--- src/rtl/clint_arbiter_pkg.sv ---
// Shared master IDs and CLINT register map for the CLINT port arbiter.
package clint_arbiter_pkg;

  localparam logic ARB_M0 = 1'b0;
  localparam logic ARB_M1 = 1'b1;

  localparam logic [31:0] MSIP_BASE     = 32'h0000_0000;
  localparam logic [31:0] MTIMECMP_BASE = 32'h0000_0010;
  localparam logic [31:0] MTIME_BASE    = 32'h0000_0018;

  function automatic logic [1:0] id2gnt(input logic id);
    return id ? 2'b10 : 2'b01;
  endfunction

endpackage

--- src/rtl/clint_arbiter_arb_rr2.sv ---
// Two-way grant cell: combinational grant, last-winner pointer and lock-run counter.
// The lock inputs are only driven by the top when CLINT_ARB_LOCK_EN is defined.
module clint_arbiter_arb_rr2
  import clint_arbiter_pkg::*;
#(
  parameter bit PRIO_M0  = 1'b0,
  parameter int LOCK_MAX = 4
) (
  input  logic       clk,
  input  logic       resetb,
  input  logic [1:0] req,
  input  logic [1:0] lock,
  input  logic       accept,
  output logic [1:0] gnt
);

  localparam int CW = $clog2(LOCK_MAX + 1);
  localparam logic [CW-1:0] LMAX = CW'(LOCK_MAX);

  logic          last_q, last_d;
  logic [CW-1:0] cnt_q, cnt_d;
  logic          win;

  always_comb begin
    win = ARB_M0;
    if (req == 2'b10) begin
      win = ARB_M1;
    end else if (req == 2'b11) begin
      // A locked holder keeps the port until its run is used up, then yields once.
      if (lock[last_q]) win = (cnt_q < LMAX) ? last_q : ~last_q;
      else              win = PRIO_M0 ? ARB_M0 : ~last_q;
    end
    gnt = (req == 2'b00) ? 2'b00 : id2gnt(win);
  end

  always_comb begin
    last_d = last_q;
    cnt_d  = cnt_q;
    if (!lock[last_q]) cnt_d = '0;
    if (accept && (req != 2'b00)) begin
      last_d = win;
      if (!lock[win])          cnt_d = '0;
      else if (win != last_q)  cnt_d = CW'(1);
      else if (cnt_q < LMAX)   cnt_d = cnt_q + CW'(1);
    end
  end

  always_ff @(posedge clk or negedge resetb) begin
    if (!resetb) begin
      last_q <= ARB_M1;
      cnt_q  <= '0;
    end else begin
      last_q <= last_d;
      cnt_q  <= cnt_d;
    end
  end

endmodule

--- src/rtl/clint_arbiter.sv ---
// Arbitrates the CLINT write and read channels between the core (m0) and debug/DMA (m1).
// Define CLINT_ARB_LOCK_EN to add m*_lock inputs for atomic multi-beat accesses.
module clint_arbiter
  import clint_arbiter_pkg::*;
#(
  parameter int AW       = 32,
  parameter int DW       = 32,
  parameter bit PRIO_M0  = 1'b0,
  parameter int LOCK_MAX = 4
) (
  input  logic          clk,
  input  logic          resetb,
`ifdef CLINT_ARB_LOCK_EN
  input  logic          m0_lock,
  input  logic          m1_lock,
`endif
  input  logic          m0_wready,
  output logic          m0_wvalid,
  input  logic [AW-1:0] m0_waddr,
  input  logic [DW-1:0] m0_wdata,
  input  logic [3:0]    m0_wstrb,
  input  logic          m0_rready,
  output logic          m0_rvalid,
  input  logic [AW-1:0] m0_raddr,
  output logic          m0_rresp,
  output logic [DW-1:0] m0_rdata,
  input  logic          m1_wready,
  output logic          m1_wvalid,
  input  logic [AW-1:0] m1_waddr,
  input  logic [DW-1:0] m1_wdata,
  input  logic [3:0]    m1_wstrb,
  input  logic          m1_rready,
  output logic          m1_rvalid,
  input  logic [AW-1:0] m1_raddr,
  output logic          m1_rresp,
  output logic [DW-1:0] m1_rdata,
  output logic          s_wready,
  output logic [AW-1:0] s_waddr,
  output logic [DW-1:0] s_wdata,
  output logic [3:0]    s_wstrb,
  input  logic          s_wvalid,
  output logic          s_rready,
  output logic [AW-1:0] s_raddr,
  input  logic          s_rvalid,
  input  logic          s_rresp,
  input  logic [DW-1:0] s_rdata
);

  logic [1:0] wreq, rreq, wgnt, rgnt, lock;
  logic       w_win, r_win, rd_acc;
  logic       rd_pend_q, rd_pend_d;
  logic       rd_owner_q, rd_owner_d;

`ifdef CLINT_ARB_LOCK_EN
  assign lock = {m1_lock, m0_lock};
`else
  assign lock = 2'b00;
`endif

  assign wreq = {m1_wready, m0_wready};
  assign rreq = {m1_rready, m0_rready};

  clint_arbiter_arb_rr2 #(.PRIO_M0(PRIO_M0), .LOCK_MAX(LOCK_MAX)) u_warb (
    .clk(clk), .resetb(resetb), .req(wreq), .lock(lock), .accept(s_wvalid), .gnt(wgnt)
  );

  clint_arbiter_arb_rr2 #(.PRIO_M0(PRIO_M0), .LOCK_MAX(LOCK_MAX)) u_rarb (
    .clk(clk), .resetb(resetb), .req(rreq), .lock(lock), .accept(s_rvalid), .gnt(rgnt)
  );

  assign w_win    = wgnt[1];
  assign r_win    = rgnt[1];

  assign s_wready = |wreq;
  assign s_waddr  = w_win ? m1_waddr : m0_waddr;
  assign s_wdata  = w_win ? m1_wdata : m0_wdata;
  assign s_wstrb  = w_win ? m1_wstrb : m0_wstrb;
  assign s_rready = |rreq;
  assign s_raddr  = r_win ? m1_raddr : m0_raddr;

  assign m0_wvalid = wgnt[0] & s_wvalid;
  assign m1_wvalid = wgnt[1] & s_wvalid;
  assign m0_rvalid = rgnt[0] & s_rvalid;
  assign m1_rvalid = rgnt[1] & s_rvalid;

  // Owner is recaptured on every accept so back-to-back reads pipeline with latency 1.
  assign rd_acc = s_rready & s_rvalid;

  always_comb begin
    rd_pend_d  = rd_acc;
    rd_owner_d = rd_owner_q;
    if (rd_acc) rd_owner_d = r_win;
  end

  always_ff @(posedge clk or negedge resetb) begin
    if (!resetb) begin
      rd_pend_q  <= 1'b0;
      rd_owner_q <= ARB_M0;
    end else begin
      rd_pend_q  <= rd_pend_d;
      rd_owner_q <= rd_owner_d;
    end
  end

  assign m0_rresp = s_rresp & rd_pend_q & (rd_owner_q == ARB_M0);
  assign m1_rresp = s_rresp & rd_pend_q & (rd_owner_q == ARB_M1);
  assign m0_rdata = s_rdata;
  assign m1_rdata = s_rdata;

endmodule

--- config.mk ---
export PLATFORM = asap7
export DESIGN_NAME = clint_arbiter
export DESIGN_NICKNAME = d
export VERILOG_FILES = /design/src/rtl/clint_arbiter_pkg.sv /design/src/rtl/clint_arbiter_arb_rr2.sv /design/src/rtl/clint_arbiter.sv
export SDC_FILE = /design/constraint.sdc
export NUM_CORES = 1
export LEC_CHECK = 0
export ABC_AREA = 1
export CORE_AREA = 2 2 12.1 12.3
export CORNER = BC
export DETAILED_ROUTE_END_ITERATION = 10
export DIE_AREA = 0 0 14.1 14.3
export DONT_BUFFER_PORTS = 1
export PLACE_DENSITY = 0.59
export SYNTH_ARGS = -nofsm -noshare
export SYNTH_HDL_FRONTEND = slang
export SYNTH_SLANG_ARGS = --single-unit
--- constraint.sdc ---
# times in ps, capacitances in fF
create_clock -name clk -period 340 [get_ports clk]
set_input_delay 68 -clock clk [delete_from_list [all_inputs] [get_ports clk]]
set_output_delay 68 -clock clk [all_outputs]
set_load 0.5 [all_outputs]
======== Word-level counts from Yosys, hierarchy flattened ========
Index checks and enable logic that the tools add are counted.
cells by class
  add/subtract/negate cells ............... 2
  $lt $le $gt $ge ......................... 6
  eq/ne operators ......................... 6
  muxes and demuxes ....................... 30
  bitwise logic cells ..................... 11
  reduce and logical (&&, ||, !) cells .... 8
operators by type and width
  operator               count
  $mux W32               3
  $mux W3                10
  $mux W1                12
  $and A1 B1 Y1          8
  $eq A2 B2 Y1 const B   4
  $lt A1 B2 Y1 const B   4
  $mux W2                4
  $add A3 B1 Y3 const B  2
  $lt A3 B3 Y1 const B   2
  $logic_not A2 Y1       2
  $mux W4                1
  $reduce_bool A2 Y1     2
  $reduce_or A2 Y1       2
  $not A1 Y1             3
  $logic_and A1 B1 Y1    2
  $ne A1 B1 Y1           2
storage, ports and cells
  register bits ........................... 10
  input port bits ......................... 241
  output and inout bits ................... 172

======== Longest topological paths before layout ========
Gate-level depths: netlist of the first run.
  word-level depth ........................ 9
  depth in mapped cells ................... 6

======== Cells and area by module ========
From an unflattened synthesis of the first run, not the netlist that was laid out.
second synthesis, totals
  cells, all modules ...................... 418
  area total of the unflattened synthesis .. 39.614 µm²
by module, submodules not included
  module                 times used  cells each  area an instance (µm²)  seq. area each (µm²)
  clint_arbiter          1           308         26.375                  0.758
  clint_arbiter_arb_rr2  2           55          6.619                   1.516

======== Worst setup path before layout of the first run ========
No wires, ideal clock.
  path type ............................... input port to output port
  start ................................... in m0_wready
  end ..................................... out s_wdata[24]
  arrival time ............................ 150.0 ps
  data required time ...................... 272.0 ps
  slack ................................... 122.0 ps
  stages on the path ...................... 6
  path buffers ............................ 2
  path through ............................ INVx2 OAI21x1 BUFx6f BUFx3 NAND2x1 NAND2x1
on the way
  cells in the longest elaborated chain, start to end .. 6
ends and longest elaborated chain
  item                line                         source
  start: declaration  clint_arbiter.sv:17          input logic m0_wready,
  $eq A2 B2 Y1        clint_arbiter_arb_rr2.sv:28  end else if (req == 2'b11) begin
  $mux W1             clint_arbiter_arb_rr2.sv:28
  $mux W1             clint_arbiter_arb_rr2.sv:26  if (req == 2'b10) begin
  $mux W2             clint_arbiter_pkg.sv:12      return id ? 2'b10 : 2'b01;
  $mux W2 *           clint_arbiter_arb_rr2.sv:33  gnt = (req == 2'b00) ? 2'b00 : id2gnt(win);
  $mux W32 *          clint_arbiter.sv:76          assign s_wdata = w_win ? m1_wdata : m0_wdata;
  end: declaration    clint_arbiter.sv:39          output logic [DW-1:0] s_wdata,
Every way passes the cells marked *; elsewhere a longest branch is shown, timed or not.

======== Worst setup path in the final report of the first run ========
  start ................................... reg u_warb.last_q
  end ..................................... out s_wdata[13]
on the way
  cells in the longest elaborated chain, start to end .. 8
ends and longest elaborated chain
  item                      line                                                      source
  start: declaration        clint_arbiter_arb_rr2.sv:20                               logic last_q, last_d;
  start signal: assignment  clint_arbiter_arb_rr2.sv:53                               last_q <= last_d;
  $not A1 Y1                clint_arbiter_arb_rr2.sv:30, clint_arbiter_arb_rr2.sv:31
  $mux W1                   clint_arbiter_arb_rr2.sv:30                               if (lock[last_q]) win = (cnt_q < LMAX) ? last_q : ~last_q;
  $mux W1 *                 clint_arbiter_arb_rr2.sv:30
  $mux W1 *                 clint_arbiter_arb_rr2.sv:28
  $mux W1 *                 clint_arbiter_arb_rr2.sv:26
  $mux W2 *                 clint_arbiter_pkg.sv:12
  $mux W2 *                 clint_arbiter_arb_rr2.sv:33
  $mux W32 *                clint_arbiter.sv:76
Marked as above.

==> results of run 1 <==
-- where the power goes --
| part | total, mW | internal [mW] | switching, mW |
|---|---|---|---|
| logic | 0.131 | 0.0460 | 0.0848 |
| clock network | 0.0182 | 0.0116 | 0.00662 |
| registers | 0.0181 | 0.0167 | 0.00137 |
| total | 0.167 | 0.0743 | 0.0928 |
-- worst max path at each step --
stage                        startpoint     endpoint  slack (ps)
final                     u_warb.last_q  s_wdata[13]          77
after global routing      u_warb.last_q  s_wdata[13]          72
after CTS                 u_warb.last_q  s_wdata[13]          80
after detailed placement      m1_wready  s_wdata[13]          88
after global placement        m1_wready  s_wdata[13]          90
after floorplan               m0_wready  s_wdata[24]         122
-- per-stage QoR --
stage               setup WS, ps  hold WS [ps]  instances  power [mW]
finish                      76.6          17.7        424       0.167
global route                71.7          17.3        424       0.178
CTS                         79.6          17.5        424       0.170
detailed placement          88.0          44.2        421       0.152
global placement            90.2          44.0        421       0.150
floorplan                    122          42.2        423       0.156
-- kinds of logic after synthesis --
kind of cell | count (synthesis) | synth area share
simple gates | 314 | 0.743
buf+inv | 95 | 0.196
other cells | 1 | 0.00118
compound gates | 6 | 0.0189
flops | 4 | 0.0410
-- registers in the layout, summed over array words and instances, names as in the netlist --
| name | cells |
|---|---|
| rd_owner_q | 1 |
| rd_pend_q | 1 |
| u_warb.last_q | 1 |
| u_rarb.last_q | 1 |
-- worst max-delay path: stages (launching register included) --
cell         delay (ps)
DFFASRHQNx1          44
INVx1                13
AOI21x1              35
BUFx6f               31
NAND2x1              13
NAND2x1              13
-- per-layer routing --
metal,GRT usage,vias to the layer above
M1,-,1028
M2,0.116,1218
M3,0.110,401
M4,0.108,171
M5,0.0430,67
M6,0.0188,0
M7,0,-
-- final cells by class --
type                    count  share of cell area
flip-flops and latches      4              0.0451
repair buffers              8              0.0260
clock buffers               3             0.00651
tie cells                   4             0.00521
multi-input cells         320               0.838
inverters                  11              0.0148
well taps                  74              0.0642
-- Yosys cell counts (all sizes together) --
| master | number | share of area |
|---|---|---|
| INV | 11 | 0.013 |
| NOR2 | 2 | 0.0047 |
| BUF | 84 | 0.18 |
| OAI21 | 4 | 0.013 |
| AOI21 | 2 | 0.0063 |
| TIEHI | 1 | 0.0012 |
| DFFASRHQN | 4 | 0.041 |
| AND3 | 2 | 0.0047 |
| NAND2 | 310 | 0.73 |
==> impl_metrics.py, run 1 <==
metrics = {
    "status": {
        "status": "finished clean",
    },
    "timing": {
        "setup_viol": 0,
        "fmax_mhz": 3800,
        "final-hold-violation-count": 0,
        "skew_ps": 0.649,
        "maxSlewViolCount": 0,
        "timing.setup.tns_ps": 0,
        "min_period_ps": 263,
        "rsz0062_at_grt": "false",
        "fin_crit_sh": 0.775,
        "worstMarginPinSlew_ps": 97.5,
        "slew_headroom": 0.695,
    },
    "die": {
        "rows": 37,
        "dieArea_um2": 202,
        "pin_count": 413,
        "core-area_um2": 100,
        "die_w_um": 14.1,
        "initial_utilization": 0.368,
        "die_height_um": 14.3,
    },
    "route": {
        "top_layer": "M6",
        "vias_per_cell": 6.80,
        "initialDrtViolationCount": 24,
        "dr.pass1.iters": 2,
        "vias": 2885,
        "dr_wl_m3_um": 444,
        "drcViolationCount": 0,
        "m4_length_um": 428,
        "drt-total-wl_mm": 1.41,
        "ant_nets": 0,
        "avgRoutedWirePerCell_um": 3.33,
        "wl_m2_um": 354,
    },
    "power": {
        "p_leak_nw": 23.6,
        "powerDensity_mw_per_mm2": 4970,
        "vdd_drop_max_uv": 1250,
    },
    "critical_path": {
        "worst_ep_arrival_time_ps": 195,
        "reg2reg_depth": 5,
        "r2r-start": "u_rarb.last_q",
        "cp_max_fo": 35,
        "r2r_end": "rd_owner_q",
        "crit_type": "reg2out",
        "r2r_slack_ps": 194,
        "worstSetupEndpointType": "output pin",
        "cp.required_ps": 272,
        "worstSetupStartpointType": "register",
    },
    "synthesis": {
        "synth_cell_types": 13,
        "avgSynthCellArea_um2": 0.0880,
        "synth_area_um2": 37.0,
        "yosysSeqAreaShare": 0.0410,
        "synthCells": 420,
        "yosysWarnings": 1,
        "synth-seq-cells": 4,
    },
    "clocking": {
        "clk-insertion-delay-late_ps": 25,
        "clkTransAtPathRegs_ps": 7,
        "max-clock-path-buffers": 2,
        "cts_sinks": 4,
        "cts_tree": "done",
        "cts-resized-gates": 0,
        "cts-root-buf": "BUFx2",
        "htreeDepth": 1,
        "cts_setup_buffers": 0,
        "hold_buffers": 0,
        "cts_made_buffers": 3,
    },
    "worst_hold_path": {
        "hp-class": "in2async",
    },
    "finish": {
        "fin_util": 0.335,
        "multi_input_area_um2": 28.2,
        "layout_commonest_cell": "NAND2x1",
        "fin_nets": 593,
        "layout_common_cells": "NAND2x1 (310), INVx1 (10), BUFx3 (5)",
        "regArea_um2": 1.52,
        "antenna_cells": 0,
        "design_area_um2": 33.6,
        "num-fill-cells": 493,
        "areaGrowthSynthToFinish_pct": -9.11,
        "drive_above_1_share": 0.0343,
    },
    "global_routing": {
        "grt_max_degree": 36,
        "grt_usage": 0.0760,
        "grt_overflow": 0,
        "grt_pass1_wl_mm": 1.92,
        "grt_pass1_vias": 2815,
    },
    "placement": {
        "portBuffers": 0,
        "hpwlAfterDp_mm": 1.32,
        "placed_area_um2": 33.4,
        "place_congestion": 0.587,
    },
    "job": {
        "cap_violations": 0,
    },
}
Note: power is estimated with default switching activity, not from simulation.
==> run 2: changes to the inputs <==
--- a/config.mk
+++ b/config.mk
@@ -5,13 +5,13 @@
 export SDC_FILE = /design/constraint.sdc
 export NUM_CORES = 1
 export LEC_CHECK = 0
-export ABC_AREA = 1
+export ABC_AREA = 0
 export CORE_AREA = 2 2 12.1 12.3
 export CORNER = BC
 export DETAILED_ROUTE_END_ITERATION = 10
 export DIE_AREA = 0 0 14.1 14.3
 export DONT_BUFFER_PORTS = 1
-export PLACE_DENSITY = 0.59
+export PLACE_DENSITY = 0.55
 export SYNTH_ARGS = -nofsm -noshare
 export SYNTH_HDL_FRONTEND = slang
 export SYNTH_SLANG_ARGS = --single-unit
==> constraint.sdc (replaced) <==
# times in ps, capacitances in fF
create_clock -name clk -period 245 [get_ports clk]
set_input_delay 49 -clock clk [delete_from_list [all_inputs] [get_ports clk]]
set_output_delay 49 -clock clk [all_outputs]
set_load 0.5 [all_outputs]
==> run 2 against run 1 <==
Against the previous run: via count is 12% higher; synthesized cell count fell by 19%; die area unchanged; first-iteration DRC count increased to 7.3 times the previous value; power is 63% higher; register-to-register slack got worse by 84 ps; wire length grew 6.9%; sequential share of layout area grew 0.94 points; combinational power increased by 66%; clock power rose by 43%.
==> impl_metrics.py, run 2 <==
metrics = {
    "finish": {
        "drive_above_1_share": 0.516,
        "layout_commonest_cell": "OA211x2",
        "fin_cells": 320,
        "layout_common_cells": "OA211x2 (101), AO21x1 (92), AO21x2 (9)",
        "areaGrowthSynthToFinish_pct": -14.9,
        "fin_nets": 489,
        "antenna_cells": 0,
    },
    "power": {
        "seqPwrFrac": 0.107,
        "p_sw_frac": 0.439,
        "power.internal_mw": 0.152,
        "p_sw_mw": 0.119,
        "pwr-share-clk": 0.096,
        "combPwrFrac": 0.797,
        "finalPower_mw": 0.272,
        "p_leak_nw": 15.1,
        "powerDensity_mw_per_mm2": 9780,
        "vdd_drop_max_uv": 1800,
    },
    "synthesis": {
        "async_flop_share": 1.00,
        "synth_fa_ha_area_frac": 0,
        "synth_compound_area_frac": 0.656,
        "synth-seq-cells": 4,
        "synth_area_um2": 32.7,
        "synthSimpleGateAreaFrac": 0.0321,
        "synth_area_leaders": "OA211x2 (36%), AO21x1 (25%), BUFx2 (21%)",
        "synth_cell_types": 18,
        "avgSynthCellArea_um2": 0.0964,
        "synth_xor_area_frac": 0,
        "yosys.area.top_type": "OA211x2",
        "yosys-top-cells-count": "OA211x2 (101), BUFx2 (94), AO21x1 (92)",
        "synth_comb_area_leader": "compound AO/OA/AOI/OAI gates",
        "yosysWarnings": 1,
        "yosysSeqAreaShare": 0.0464,
        "synth_flop_cell": "DFFASRHQNx1",
        "synthCells": 339,
        "yosysTopAreaCellShare": 0.360,
        "yosys.cell_count.top_type": "OA211x2",
    },
    "global_routing": {
        "grt_pass1_vias": 2895,
        "grt_pass1_wl_mm": 2.02,
        "grt_overflow": 0,
        "grt_usage": 0.0800,
        "grt_max_degree": 74,
    },
    "clocking": {
        "cts_sinks": 4,
        "cts_tree": "done",
        "max-clock-path-buffers": 2,
        "cts_setup_buffers": 0,
        "clk-insertion-delay-late_ps": 25,
        "clkTransAtPathRegs_ps": 7,
        "cts_made_buffers": 3,
        "htreeDepth": 1,
        "cts-root-buf": "BUFx2",
        "cts-resized-gates": 0,
    },
    "timing": {
        "final-hold-violation-count": 0,
        "whs_ps": 5.27,
        "setup_viol": 0,
        "slew_headroom": 0.718,
        "maxSlewViolCount": 0,
        "min_period_ps": 233,
        "worstMarginPinSlew_ps": 90.3,
        "timing.setup.tns_ps": 0,
        "rsz0062_at_grt": "false",
        "fmax_mhz": 4290,
        "skew_ps": 0.0153,
        "fin_crit_sh": 0.950,
    },
    "die": {
        "rows": 37,
        "dieArea_um2": 202,
        "die_height_um": 14.3,
        "pin_count": 413,
        "initial_utilization": 0.326,
        "die_w_um": 14.1,
        "core-area_um2": 100,
    },
    "critical_path": {
        "cp.required_ps": 196,
        "worstSetupStartpointType": "register",
        "worstPathCellList": "BUFx6f, OA211x2, AO21x1",
        "crit_slowest_cell": "DFFASRHQNx1",
        "cp_max_fo": 53,
        "crit_type": "reg2out",
        "slowest_delay_ps": 49,
        "worstSetupEndpointType": "output pin",
        "worst_ep_arrival_time_ps": 184,
    },
    "status": {
        "status": "finished clean",
    },
    "route": {
        "drt-total-wl_mm": 1.51,
        "dr_wl_m3_um": 536,
        "avgRoutedWirePerCell_um": 4.73,
        "m4_length_um": 360,
        "vias_per_cell": 10.1,
        "vias": 3234,
        "initialDrtViolationCount": 175,
        "wl_m2_um": 331,
        "ant_nets": 0,
        "drcViolationCount": 0,
        "dr.pass1.iters": 4,
    },
    "job": {
        "cap_violations": 0,
    },
    "placement": {
        "post-place-cells": 316,
        "portBuffers": 0,
        "place_congestion": 0.569,
        "hpwlAfterDp_mm": 1.33,
    },
    "worst_hold_path": {
        "hp-class": "in2async",
    },
}
==> run 2: cell count changes after synthesis, sizes merged, moves of 3 or more <==
cell / change
NAND2: -307
AO21: +101
OA211: +101
BUF: +24
INV: -5
AND3: +3
OR2: +3
==> run 2: timing repair <==
item	4_1_cts	5_1_grt
endpoints found under the hold margin	2	0
hold buffers	1	0
endpoints found under the setup margin	0	0
==> run 2: final timing paths <==
check / from / end / slack [ps] / cells past startpoint
min reg2reg: rd_owner_q / rd_owner_q / 54 / 2
min in group clk: s_rvalid / rd_pend_q / 25 / 1
min: resetb / rd_pend_q / 5 / 0
max: u_warb.last_q / s_wdata[6] / 12 / 3
max reg2reg: u_rarb.last_q / rd_owner_q / 110 / 4
max in group asynchronous: resetb / u_rarb.last_q / 210 / 1
==> run 2: worst max-delay path, delay by kind of cell (launching register included) <==
kind	cells	cell delay (ps)
buffers and inverters	1	24
flip-flops	1	49
AO/OA/AOI/OAI	2	59
==> run 2: final cells by class <==
class	count	area (um2)
well taps	74	2.16
clock buffers	3	0.219
fillers	449	72.5
multi-input cells	220	22.5
tie cells	4	0.175
repair buffers	9	0.948
inverters	6	0.292
flip-flops and latches	4	1.52
==> run 2: cells by family after synthesis <==
group / Yosys count
flip-flops: 4
other: 1
AND/OR/NAND/NOR: 12
buffers and inverters: 114
AO/OA/AOI/OAI: 208
==> run 2: metrics by stage <==
| stage | cell area [um2] | utilization | setup slack [ps] |
|---|---|---|---|
| finish | 27.8 | 0.277 | 12.1 |
| global route | 27.8 | 0.277 | 18.1 |
| CTS | 27.8 | 0.277 | 32.5 |
| detailed placement | 27.5 | 0.274 | 49.7 |
| global placement | 27.5 | 0.274 | 51.2 |
| floorplan | 32.8 | - | 65.3 |
==> run 2: power by group through the flow <==
stage / logic (mW) / clock network, mW / registers, mW
finish: 0.217 / 0.0260 / 0.0292
global route: 0.229 / 0.0275 / 0.0295
CTS: 0.219 / 0.0261 / 0.0293
detailed placement: 0.219 / 0 / 0.0295
global placement: 0.217 / 0 / 0.0295
floorplan: 0.243 / 0 / 0.0273
==> run 2: layer usage <==
| layer | track usage | share of wire |
|---|---|---|
| M7 | 0 | 0 |
| M4 | 0.0877 | 0.24 |
| M6 | 0.0123 | 0.013 |
| M3 | 0.122 | 0.35 |
| M5 | 0.0766 | 0.17 |
| M2 | 0.114 | 0.22 |
==> run 3: changes to the inputs <==
--- a/config.mk
+++ b/config.mk
@@ -6,12 +6,14 @@
 export NUM_CORES = 1
 export LEC_CHECK = 0
 export ABC_AREA = 0
-export CORE_AREA = 2 2 12.1 12.3
+export BUFFER_PORTS_ARGS = -buffer_cell BUFx3_ASAP7_75t_R
+export CELL_PAD_IN_SITES_DETAIL_PLACEMENT = 0
+export CELL_PAD_IN_SITES_GLOBAL_PLACEMENT = 1
+export CORE_MARGIN = 2
+export CORE_UTILIZATION = 18
 export CORNER = BC
 export DETAILED_ROUTE_END_ITERATION = 10
-export DIE_AREA = 0 0 14.1 14.3
-export DONT_BUFFER_PORTS = 1
-export PLACE_DENSITY = 0.55
+export PLACE_DENSITY = 0.88
 export SYNTH_ARGS = -nofsm -noshare
 export SYNTH_HDL_FRONTEND = slang
 export SYNTH_SLANG_ARGS = --single-unit
==> constraint.sdc (replaced) <==
# times in ps, capacitances in fF
create_clock -name clk -period 260 [get_ports clk]
set_input_delay 52 -clock clk [delete_from_list [all_inputs] [get_ports clk]]
set_output_delay 52 -clock clk [all_outputs]
set_load 0.5 [all_outputs]
==> run 3 against run 2 <==
Against the previous run: combinational power grew 94%; critical endpoint is now s_raddr[2]; first-iteration DRC count decreased by 38%; cell count rose by 110%; critical path depth is 1 higher; power grew 80%; global-route usage down 1.3 points; critical path type unchanged; sequential cell count did not move; clock power increased by 40%.
==> impl_metrics.py, run 3 (synthesis results as in run 2) <==
metrics = {
    "status": {
        "status": "finished clean",
    },
    "clocking": {
        "max-clock-path-buffers": 2,
        "cts_made_buffers": 3,
        "clkTransAtPathRegs_ps": 7,
        "cts_setup_buffers": 0,
        "hold_buffers": 0,
        "cts-resized-gates": 0,
        "cts_sinks": 4,
        "cts_tree": "done",
        "clk-insertion-delay-late_ps": 33,
        "htreeDepth": 1,
        "cts-root-buf": "BUFx4",
    },
    "route": {
        "ant_nets": 0,
        "drt-total-wl_mm": 1.85,
        "avgRoutedWirePerCell_um": 2.77,
        "vias": 4545,
        "initialDrtViolationCount": 109,
        "dr.pass1.iters": 4,
        "vias_per_cell": 6.80,
        "drcViolationCount": 0,
    },
    "timing": {
        "fmax_mhz": 4040,
        "skew_ps": 0.501,
        "rsz0062_at_grt": "false",
        "min_period_ps": 248,
        "maxSlewViolCount": 0,
        "worstMarginPinSlew_ps": 70.4,
        "timing.setup.tns_ps": 0,
        "fin_crit_sh": 0.953,
        "setup_slack_ps": 12.2,
        "slew_headroom": 0.780,
        "final-hold-violation-count": 0,
        "setup_viol": 0,
    },
    "power": {
        "pwr-share-clk": 0.075,
        "p_leak_nw": 36.6,
        "p_sw_mw": 0.162,
        "seqPwrFrac": 0.064,
        "combPwrFrac": 0.862,
        "vdd_drop_max_uv": 1520,
        "powerDensity_mw_per_mm2": 8530,
        "power.internal_mw": 0.326,
        "p_sw_frac": 0.333,
    },
    "finish": {
        "design_area_um2": 57.2,
        "layout_common_cells": "BUFx3 (325), OA211x2 (101), AO21x1 (92)",
        "multi_input_area_um2": 22.5,
        "drive_above_1_share": 0.791,
        "layout_commonest_cell": "BUFx3",
        "fin_util": 0.323,
        "regArea_um2": 1.52,
        "num-fill-cells": 867,
        "areaGrowthSynthToFinish_pct": 75.1,
        "fin_nets": 813,
        "antenna_cells": 0,
    },
    "global_routing": {
        "grt_pass1_vias": 4182,
        "grt_overflow": 0,
        "grt_pass1_wl_mm": 2.57,
        "grt_usage": 0.0668,
        "grt_max_degree": 41,
    },
    "die": {
        "rows": 49,
        "initial_utilization": 0.184,
        "dieArea_um2": 305,
        "die_height_um": 17.5,
        "pin_count": 413,
        "die_w_um": 17.5,
        "core-area_um2": 177,
    },
    "worst_hold_path": {
        "hp-class": "in2async",
    },
    "critical_path": {
        "worstSetupEndpointType": "output pin",
        "cp.required_ps": 208,
        "crit_type": "reg2out",
        "worst_ep_arrival_time_ps": 196,
        "cp_max_fo": 32,
        "worstSetupStartpointType": "register",
    },
    "placement": {
        "place_ws_ps": 35.7,
        "portBuffers": 316,
        "place_congestion": 0.578,
        "placed_area_um2": 56.9,
        "hpwlAfterDp_mm": 1.62,
    },
    "job": {
        "cap_violations": 0,
    },
}
## run 3: changes by cell type in the layout (fill, tap and decap cells not counted)
cell    change
BUFx6f      +5
BUFx2       -4
BUFx4       +3
BUFx3     +320
## run 3: cell type report
class                           instances  share of cell area
Clock buffer                            3             0.00535
Tap cell                               98              0.0499
Tie cell                                4             0.00306
Timing Repair Buffer                  333               0.517
Inverter                                6             0.00509
Multi-Input combinational cell        220               0.393
Sequential cell                         4              0.0265
## run 3: worst paths after layout
| path | startpoint | end | slack (ps) | cells past startpoint |
|---|---|---|---|---|
| min in group clk | s_rvalid | rd_pend_q | 34 | 2 |
| hold / removal | resetb | rd_owner_q | 12 | 1 |
| max in group asynchronous | resetb | u_warb.last_q | 231 | 1 |
| setup / recovery | u_rarb.last_q | s_raddr[2] | 12 | 4 |
| hold reg to reg | rd_owner_q | rd_owner_q | 54 | 2 |
| setup reg to reg | u_rarb.last_q | rd_owner_q | 106 | 4 |
## run 3: routing by layer
metal	track usage	vias to the layer above	routed length, um
M5	0.0458	62	249
M6	0.0189	10	52
M4	0.0638	220	371
M3	0.0981	467	621
M2	0.119	2110	557
M7	0	-	1
M1	-	1676	-
## run 3: power by group through the flow
stage	Clock (mW)	Sequential [mW]	Combinational, mW
floorplan	0	0.0257	0.229
global placement	0	0.0319	0.425
detailed placement	0	0.0318	0.425
CTS	0.0370	0.0315	0.426
global route	0.0391	0.0318	0.440
finish	0.0365	0.0310	0.420
## run 3: critical path: stages (launching register included)
cell,delay (ps)
DFFASRHQNx1,66
OAI21x1,18
BUFx3,33
AO21x1,21
BUFx3,13
## run 3: metrics by stage
stage | instances | hold slack (ps) | power, mW
3_3_place_gp | 665 | 47.0 | 0.457
5_1_grt | 668 | 10.5 | 0.511
6_report | 668 | 11.7 | 0.488
4_1_cts | 668 | 11.4 | 0.494
2_1_floorplan | 342 | 26.2 | 0.254
3_5_place_dp | 665 | 47.4 | 0.456
